### config.mk
export PLATFORM = asap7
export DESIGN_NAME = uart_sram_bridge
export DESIGN_NICKNAME = d
export VERILOG_FILES = /design/src/rtl/uart_sram_bridge.sv
export SDC_FILE = /design/constraint.sdc
export NUM_CORES = 1
export LEC_CHECK = 0
export BUFFER_PORTS_ARGS = -buffer_cell BUFx2_ASAP7_75t_R
export CAP_MARGIN = 30
export CORE_ASPECT_RATIO = 0.9
export CORE_MARGIN = 1
export CORE_UTILIZATION = 57
export CORNER = BC
export CTS_CLUSTER_DIAMETER = 30
export DETAILED_ROUTE_END_ITERATION = 8
export PLACE_DENSITY = 0.84
export SETUP_SLACK_MARGIN = 40.0
export SLEW_MARGIN = 5
export SYNTH_ARGS = -nofsm -noshare
export SYNTH_HDL_FRONTEND = slang
export SYNTH_SLANG_ARGS = --single-unit
### constraint.sdc
# times in ps, capacitances in fF
create_clock -name clk -period 580 [get_ports clk]
set_input_delay 0 -clock clk [delete_from_list [all_inputs] [get_ports clk]]
set_output_delay 0 -clock clk [all_outputs]
set_load 0.5 [all_outputs]
### src/rtl/uart_sram_bridge.sv
// UART command bridge to a 16-bit SRAM controller: 'W' a a d d writes, 'R' a a reads,
// replying with ACK, two read-data bytes, or NAK on bad opcode / memory timeout.
module uart_sram_bridge #(
  parameter int unsigned TIMEOUT_CYCLES = 5_000_000,
  parameter logic [7:0]  ACK_BYTE       = 8'h4B,
  parameter logic [7:0]  NAK_BYTE       = 8'h3F
) (
  input  logic        clk,
  input  logic        rst,
  input  logic [7:0]  rx_data,
  input  logic        rx_valid,
  output logic [7:0]  tx_data,
  output logic        tx_send,
  input  logic        tx_busy,
  output logic [15:0] mem_addr,
  output logic [15:0] mem_wdata,
  output logic        mem_wr,
  output logic        mem_rd,
  input  logic [15:0] mem_rdata,
  input  logic        mem_valid,
  input  logic        mem_busy,
  output logic        cmd_active
);

  localparam int unsigned   TW       = $clog2(TIMEOUT_CYCLES + 1);
  localparam logic [TW-1:0] TMO_LAST = TW'(TIMEOUT_CYCLES - 1);
  localparam logic [7:0]    OP_WRITE = 8'h57;
  localparam logic [7:0]    OP_READ  = 8'h52;

  typedef enum logic [2:0] {
    IDLE, ARGS, MEM_REQ, MEM_WAIT, TX_SEND, TX_GAP, TX_WAIT
  } state_t;

  state_t        state, state_n;
  logic          is_write;
  logic [2:0]    arg_cnt;
  logic [TW-1:0] tmo_cnt;
  logic [15:0]   resp_q;
  logic [1:0]    resp_cnt;

  // Handshake: rx_valid is a one-cycle strobe taken only in IDLE/ARGS; mem_wr/mem_rd and
  // tx_send are one-cycle registered pulses issued only when the matching busy input was low.
  logic take_op, take_arg, issue, mem_done, mem_tmo, tx_fire, cnt_run;
  logic op_valid, arg_last, tmo_last, wr_settled;

  assign op_valid   = (rx_data == OP_WRITE) || (rx_data == OP_READ);
  assign arg_last   = is_write ? (arg_cnt == 3'd3) : (arg_cnt == 3'd1);
  assign tmo_last   = (tmo_cnt == TMO_LAST);
  assign wr_settled = (tmo_cnt >= TW'(2));

  always_ff @(posedge clk) begin
    if (rst) state <= IDLE;
    else     state <= state_n;
  end

  always_comb begin
    state_n = state;
    case (state)
      IDLE:     if (take_op) state_n = op_valid ? ARGS : TX_SEND;
      ARGS: begin
        if (take_arg) begin
          if (arg_last) state_n = MEM_REQ;
        end else if (tmo_last) begin
          state_n = IDLE;
        end
      end
      MEM_REQ:  if (issue) state_n = MEM_WAIT;
      MEM_WAIT: if (mem_done || mem_tmo) state_n = TX_SEND;
      TX_SEND:  if (tx_fire) state_n = TX_GAP;
      TX_GAP:   state_n = TX_WAIT;
      TX_WAIT:  if (!tx_busy) state_n = (resp_cnt != 2'd0) ? TX_SEND : IDLE;
      default:  state_n = IDLE;
    endcase
  end

  always_comb begin
    cmd_active = (state != IDLE);
    take_op    = 1'b0;
    take_arg   = 1'b0;
    issue      = 1'b0;
    mem_done   = 1'b0;
    mem_tmo    = 1'b0;
    tx_fire    = 1'b0;
    cnt_run    = 1'b0;
    case (state)
      IDLE:     take_op = rx_valid;
      ARGS: begin
        take_arg = rx_valid;
        cnt_run  = !rx_valid && !tmo_last;
      end
      MEM_REQ:  issue = !mem_busy;
      MEM_WAIT: begin
        // A write is only trusted once busy has had two cycles to rise after the pulse.
        mem_done = is_write ? (wr_settled && !mem_busy) : mem_valid;
        mem_tmo  = !mem_done && tmo_last;
        cnt_run  = !mem_done && !tmo_last;
      end
      TX_SEND:  tx_fire = !tx_busy;
      default:  ;
    endcase
  end

  always_ff @(posedge clk) begin
    if (rst) begin
      tx_data   <= 8'h00;
      tx_send   <= 1'b0;
      mem_addr  <= 16'h0000;
      mem_wdata <= 16'h0000;
      mem_wr    <= 1'b0;
      mem_rd    <= 1'b0;
      is_write  <= 1'b0;
      arg_cnt   <= 3'd0;
      tmo_cnt   <= '0;
      resp_q    <= 16'h0000;
      resp_cnt  <= 2'd0;
    end else begin
      mem_wr  <= 1'b0;
      mem_rd  <= 1'b0;
      tx_send <= 1'b0;
      if (cnt_run) tmo_cnt <= tmo_cnt + TW'(1);
      if (take_op) begin
        is_write <= (rx_data == OP_WRITE);
        arg_cnt  <= 3'd0;
        tmo_cnt  <= '0;
        if (!op_valid) begin
          resp_q   <= {NAK_BYTE, 8'h00};
          resp_cnt <= 2'd1;
        end
      end
      if (take_arg) begin
        case (arg_cnt)
          3'd0:    mem_addr[15:8]  <= rx_data;
          3'd1:    mem_addr[7:0]   <= rx_data;
          3'd2:    mem_wdata[15:8] <= rx_data;
          default: mem_wdata[7:0]  <= rx_data;
        endcase
        arg_cnt <= arg_cnt + 3'd1;
        tmo_cnt <= '0;
      end
      if (issue) begin
        mem_wr  <= is_write;
        mem_rd  <= !is_write;
        tmo_cnt <= '0;
      end
      if (mem_done) begin
        if (is_write) begin
          resp_q   <= {ACK_BYTE, 8'h00};
          resp_cnt <= 2'd1;
        end else begin
          resp_q   <= mem_rdata;
          resp_cnt <= 2'd2;
        end
      end else if (mem_tmo) begin
        resp_q   <= {NAK_BYTE, 8'h00};
        resp_cnt <= 2'd1;
      end
      // Response bytes leave MSB first; tx_data then holds until the next send.
      if (tx_fire) begin
        tx_data  <= resp_q[15:8];
        tx_send  <= 1'b1;
        resp_q   <= {resp_q[7:0], 8'h00};
        resp_cnt <= resp_cnt - 2'd1;
      end
    end
  end

endmodule

# Word level (Yosys, flattened, before mapping)
# Cells that the tools add are included.
# totals
output_inout_bits	44
wordCells	107
inputBits	30
regBits	91
# op_classes
n_addsub	3
eq_ne	21
muxes	35
reduce_logical	30
n_bitwise	2
magnitude_cmp	1
# ops
cell	n
$mux W16	6
$mux W3	12
$add A23 B1 Y23 const B	1
$eq A23 B23 Y1 const B	1
$ge A23 B2 Y1 const B	1
$pmux W3 S7	1
$eq A8 B7 Y1 const B	2
$eq A3 B2 Y1 const B	4
$mux W2	6
$reduce_and A2 Y1	6
$ne A2 B2 Y1 const B	5
$eq A3 B3 Y1 const B	3
$mux W1	9
$ne A3 B3 Y1 const B	3
$reduce_and A7 Y1	1
$eq A3 B1 Y1 const B	2
$logic_not A1 Y1	6
$logic_not A3 Y1	2
$reduce_bool A3 Y1	2
$logic_and A1 B1 Y1	4
$ne A4 B4 Y1 const B	1
$reduce_bool A2 Y1	2
$reduce_bool A4 Y1	1
$reduce_or A2 Y1	2
7 further kinds	9

# Logic depth before layout (Yosys ltp)
# Gate-level depths: netlist of the first run.
# depth
ltp_word	9
depth_mapped	9
ltp_nobuf	6

# Worst setup path after synthesis of the first run
# Ideal clock, no wire load.
# synth_path
kind	register -> register
from	register tmo_cnt[17]
to	register tmo_cnt[4]
t_arrival_ps	225.1
path_slack_ps	339.8
n_path_buf	1
path_stages_with_launch	8
period_less_slack_ps	240.2
required_ps	565.0
setup_ps	15.0
cell_sequence	DFFHQNx1 > AND4x1 > AND3x1 > AOI211x1 > BUFx2 > OR4x1 > XOR2x2 > AND2x2
# synth_between
elab_chain_len	6
elab_cells_between_ends	9
cone_classes	order compare (1); eq/ne (1); mux (2); reduce/logical (5)
# synth_rtl
item	line_no	text
from (decl)	37	logic [TW-1:0] tmo_cnt;
from (signal assigned)	120	if (cnt_run) tmo_cnt <= tmo_cnt + TW'(1);
$ge A23 B2 Y1	49	assign wr_settled = (tmo_cnt >= TW'(2));
$logic_and A1 B1 Y1	94	mem_done = is_write ? (wr_settled && !mem_busy) : mem_valid;
$mux W1	94	
$logic_not A1 Y1	96	cnt_run = !mem_done && !tmo_last;
$logic_and A1 B1 Y1	96	
$pmux W1 S2 (*)	85	case (state)
# Mark *: on every way between the ends. The rest lies on a longest branch, timed or not.
# A chain may end at the register's enable or synchronous reset.

# Final worst setup path of the first run
# layout_path
from	register state[2]
to	register resp_cnt[1]
# layout_between
elab_chain_len	5
elab_cells_between_ends	13
cone_classes	eq/ne (3); mux (7); reduce/logical (3)
# layout_rtl
item	line_no	text
from (decl)	34	state_t state, state_n;
from (signal assigned)	53	else state <= state_n;
$eq A3 B2 Y1	85	
$mux W1	85	
$mux W2	153	end else if (mem_tmo) begin
$mux W2	145	if (mem_done) begin
$mux W2	158	if (tx_fire) begin
to (signal assigned)	162	resp_cnt <= resp_cnt - 2'd1;
to (decl)	39	logic [1:0] resp_cnt;
# Several ways; a longest one is shown, not always the timed one.

==> results of run 1 <==
timing repair:
action                     in CTS  in global routing
hold buffers                   77                  3
hold endpoints to repair       57                  4
setup endpoints to repair       0                  0
how the worst max path moves through the flow:
stage,cells past startpoint,slack (ps),to
6_report,6,256,resp_cnt[1]
5_1_grt,6,248,resp_cnt[1]
4_1_cts,6,267,resp_cnt[1]
3_5_place_dp,6,261,resp_cnt[1]
3_3_place_gp,6,268,resp_cnt[1]
2_1_floorplan,7,340,tmo_cnt[4]
cells by family (layout without fill, tap and decap cells):
kind of cell / count (synthesis) / after routing / synth area share [%]
simple gates: 142 / 142 / 21.4
xor+xnor: 4 / 4 / 1.01
buf+inv: 110 / 248 / 9.36
compound gates: 144 / 144 / 26.3
flops: 91 / 91 / 41.9
metrics by stage:
| step | std cells | cell area [um2] | total power, uW | util (%) | worst slack (ps) |
|---|---|---|---|---|---|
| CTS | 697 | 75.7 | 637 | 70.3 | 267 |
| global placement | 604 | 68.3 | 486 | 63.5 | 268 |
| floorplan | 491 | 63.4 | 462 | - | 340 |
| detailed placement | 604 | 68.3 | 489 | 63.5 | 261 |
| global route | 701 | 76.1 | 657 | 70.8 | 248 |
| finish | 701 | 76.1 | 642 | 70.8 | 256 |
critical path: cells and delay by family, from the launching register on:
family                 cells  cell delay, ps
AOI/OAI and AO/OA          3             135
buffers and inverters      1              40
DFF                        1              68
and+or+nand+nor            2              78
state kept, by name (all words and copies together), names as in the netlist:
register	count
mem_wdata	16
mem_rd	1
resp_q	16
tmo_cnt	23
tx_send	1
state	3
arg_cnt	3
mem_addr	16
tx_data	8
is_write	1
resp_cnt	2
mem_wr	1
cell type report:
class | instances | area share (%)
Timing Repair Buffer | 154 | 15.0
Clock buffer | 14 | 2.07
Inverter | 78 | 4.48
Multi-Input combinational cell | 290 | 40.6
Tap cell | 72 | 2.76
Clock inverter | 2 | 0.249
Sequential cell | 91 | 34.9
synth_stat cells (10+ instances only):
cell type	number
AND2x2	15
AND3x1	20
AO21x1	35
AO32x1	10
AOI21x1	10
BUFx2	27
DFFHQNx1	91
INVx1	78
NAND2x1	31
NOR2x1	13
OA211x2	52
OAI21x1	12
OR3x1	20
report_power, final:
part / internal [uW] / leakage (uW) / total (uW) / switching, uW
Combinational: 91.4 / 0.0320 / 188 / 97.0
Sequential: 281 / 0.0150 / 307 / 25.8
Clock: 65.8 / 0.00136 / 147 / 80.7
Total: 438 / 0.0483 / 642 / 204
layer usage:
metal / vias up / routed length (um)
M7: - / 0
M6: 0 / 0
M5: 0 / 28
M4: 40 / 160
M3: 347 / 673
M2: 2719 / 497
M1: 1986 / -
==> out/metrics.cfg, run 1 <==
[synth]
avgSynthCellArea_um2 = 0.129
ys_types = 37
syn_nets = 521
ys_dominant_reg_cell = DFFHQNx1
netlist.area_leader.share_pct = 41.9
synth.area.top_cells = DFFHQNx1, OA211x2, INVx1, AO21x1, NAND2x1
async_flop_share_pct = 0
yosysTopAreaCell = DFFHQNx1
synth_cells = 491
syn_area_um2 = 63.4
synth_warnings = 1
ys_ff_latch = 91
ys_seq_area_share_pct = 41.9

[layout]
final_common_cell = BUFx2
fillers = 497
area_growth_pct = 20.1
mostFrequentLayoutCells = BUFx2, DFFHQNx1, INVx1
drive_above_1_share_pct = 42.3
multi_input_area_um2 = 30.9
layout.nets = 654
antenna_cells = 0
ff_latch_area_um2 = 26.5

[setup_path]
rr_endpoint = resp_cnt[1]
reg2reg_slack_ps = 256
path_cells = INVx1 > OR3x2 > AOI211x1 > AOI221x1 > AND2x2 > OA211x2
crit_path_top_delay_cell = DFFHQNx1
max_stage_delay_ps = 68
startpoint = state[2]
r2r_start = state[2]
cp.arrival_ps = 373
path_class = register to register
critPathMaxFanout = 13
endpoint_kind = register
ff2ff_path_depth = 6
startpoint_type = register
cp.required_ps = 629

[placement]
dp_hpwl_um = 853
gp_congestion = 0.545
io_buffers = 73

[worst_hold_path]
whs_endpoint = resp_q[15]
hold_path.class = primary input to register
hold_path_depth = 5
min_from = rst

[clocking]
clkLatencyLatePin_ps = 49
clkSinkCount = 91
cts_repair_resize_count = 0
cts_max_level = 3
ctsLongestPathBuffers = 2
clockRootBuffer = BUFx4
postCtsSetupBuffers = 0
cts_buffers = 9
clkTransAtPathRegs_ps = 20
cts_tree = built

[outcome]
status = finished clean

[global_route]
first_global_vias = 4566
busiest_layer = M2
grtUsageTotal_pct = 10.4
use_m2_pct = 23.9
use_m4_pct = 3.97
grt_use_m3_pct = 20.7
grt_pass1_wl_um = 2180
grt_max_degree = 52
grt_overflow = 0

[floorplan]
die_h_um = 12.0
initial_core_util_pct = 58.9
die-area_um2 = 157
coreArea_um2 = 108
ioPinCount = 74
fp-row-count = 36
die_x_um = 13.1

[routing]
routed_wl_um = 1360
ant_nets = 0
drc = 0
first_pass_iters = 4
via_count = 5092
viasPerCell = 7.26
first_iter_violations = 86
wire_per_inst_um = 1.94

[flow_run]
drv_cap = 0

[timing]
setup_viol = 0
whs_ps = 1.88
relSlewSlack_pct = 57.8
period_share_pct = 55.9
hold_violations = 0
setup_tns_ps = 0
tightest_slew_ps = 135
finalCriticalPeriod_ps = 324
fin_skew_ps = 3.72
max_freq_mhz = 3090
slew_viol_final = 0
rsz0062_at_grt = false

[power_and_ir_drop]
peakVddDrop_uv = 4280
power.density_nw_per_um2 = 8430
leakagePower_uw = 0.0483

(Power assumes the default switching activity.)
==> inputs of run 2 (changes only) <==
==> constraint.sdc (replaced) <==
# times in ps, capacitances in fF
create_clock -name clk -period 310 [get_ports clk]
set_input_delay 0 -clock clk [delete_from_list [all_inputs] [get_ports clk]]
set_output_delay 0 -clock clk [all_outputs]
set_load 0.5 [all_outputs]
==> run 2 against run 1 <==
Worst setup slack lost 210 ps. Clock power grew 66%. Die area is the same. Via count grew 0.47%. Sequential share of layout area is essentially flat. Combinational power grew 91%. Wire length is essentially flat. Design area grew 0.11%. Core utilization grew 0.081 points. Global-route usage grew 0.18 points.
==> out/metrics.cfg, run 2 (synthesized netlist as in run 1, its figures left out) <==
[outcome]
status = finished clean

[floorplan]
initial_core_util_pct = 58.9
die-area_um2 = 157
die_x_um = 13.1
fp-row-count = 36
die_h_um = 12.0
coreArea_um2 = 108
ioPinCount = 74

[clocking]
clkLatencyLatePin_ps = 49
cts_tree = built
ctsLongestPathBuffers = 2
cts_buffers = 9
postCtsSetupBuffers = 0
clockRootBuffer = BUFx4
clkSinkCount = 91
cts_max_level = 3
clkTransAtPathRegs_ps = 19

[timing]
setup_tns_ps = 0
fin_skew_ps = 3.55
max_freq_mhz = 3850
rsz0062_at_grt = false
hold_violations = 0
relSlewSlack_pct = 69.4
setup_ws_ps = 49.9
finalCriticalPeriod_ps = 260
setup_viol = 0
slew_viol_final = 0
period_share_pct = 83.9
tightest_slew_ps = 98.0

[layout]
drive_above_1_share_pct = 42.9
layout.nets = 660
largest-register = tmo_cnt
area_growth_pct = 20.3
largest_reg_flops = 23
mostFrequentLayoutCells = BUFx2, DFFHQNx1, INVx1
antenna_cells = 0
final_common_cell = BUFx2
fillers = 513

[setup_path]
r2r_start = tmo_cnt[8]
cp.arrival_ps = 308
crit_path_top_delay_cell = DFFHQNx1
ff2ff_path_depth = 6
path_class = register to register
startpoint_type = register
endpoint_kind = register
rr_endpoint = tmo_cnt[22]
cp.required_ps = 358
max_stage_delay_ps = 55
critPathMaxFanout = 10
reg2reg_slack_ps = 50
path_cells = OR5x1 > OR3x1 > OR4x1 > OR3x1 > OR4x1 > AND3x2

[power_and_ir_drop]
peakVddDrop_uv = 8430
leakagePower_uw = 0.0485
power.density_nw_per_um2 = 15400

[placement]
dp_hpwl_um = 877
io_buffers = 73
preCtsSetupSlack_ps = 43.5
gp_congestion = 0.547

[routing]
wl_m3_um = 683
drc = 0
viasPerCell = 7.25
routed_wl_um = 1360
wire_per_inst_um = 1.93
wl_m2_um = 479
first_pass_iters = 4
ant_nets = 0
dr_wl_m4_um = 156
via_count = 5116
first_iter_violations = 124

[global_route]
grt_pass1_wl_um = 2220
grt_overflow = 0
grt_max_degree = 51
first_global_vias = 4728
grtUsageTotal_pct = 10.6

[worst_hold_path]
min_from = mem_rdata[14]
whs_endpoint = resp_q[14]
hold_path.class = primary input to register
hold_path_depth = 5

[flow_run]
drv_cap = 0

[run 2: worst max-delay path by stage]
stage / startpoint / end / slack [ps] / cells past startpoint
floorplan: tmo_cnt[17] / tmo_cnt[4] / 70 / 7
global placement: state[0] / mem_wdata[10] / 50 / 5
detailed placement: state[0] / mem_addr[10] / 43 / 5
CTS: state[0] / mem_addr[10] / 48 / 5
global route: state[0] / mem_addr[2] / 42 / 6
finish: tmo_cnt[8] / tmo_cnt[22] / 50 / 6
[run 2: final cells by class]
| cell class | instances | area (um2) | area share, % |
|---|---|---|---|
| multi-input combinational | 290 | 30.9 | 40.6 |
| tap | 72 | 2.10 | 2.75 |
| clock buffer | 14 | 1.37 | 1.80 |
| timing repair buffer | 160 | 11.8 | 15.5 |
| sequential | 91 | 26.5 | 34.8 |
| clock inverter | 1 | 0.102 | 0.134 |
| inverter | 78 | 3.41 | 4.48 |
[run 2: critical path, delay by kind of cell, from the launching register on]
kind | cells | cell delay, ps
flip-flops | 1 | 55
AND/OR/NAND/NOR | 6 | 204
[run 2: layer usage]
metal	up-vias	part of all wire (%)	track usage [%]
M7	-	0	0
M6	0	0	0
M5	0	3.1	2.82
M4	42	11	3.13
M3	380	50	21.4
M2	2697	35	24.1
M1	1997	-	-
[run 2: repair_timing]
action / in CTS / in global routing
hold endpoints to repair: 56 / 2
hold buffers: 78 / 1
gates resized for setup: 0 / 1
endpoints found under the setup margin: 0 / 16
[run 2: per-stage QoR]
stage	power [uW]	cell area (um2)	hold WS, ps	std cells	utilization, %
5_1_grt	1210	76.2	0.618	706	70.8
3_3_place_gp	917	69.0	14.4	612	64.1
4_1_cts	1170	76.1	0.101	705	70.8
3_5_place_dp	923	69.0	14.7	612	64.1
2_1_floorplan	864	63.4	2.62	491	-
6_report	1180	76.2	2.42	706	70.8
[run 2: report_power, final]
group	leakage [uW]	switching, uW	internal (uW)	total [uW]
Combinational	0.0325	182	176	359
Sequential	0.0150	47.6	526	573
Clock	0.00107	144	99.9	244
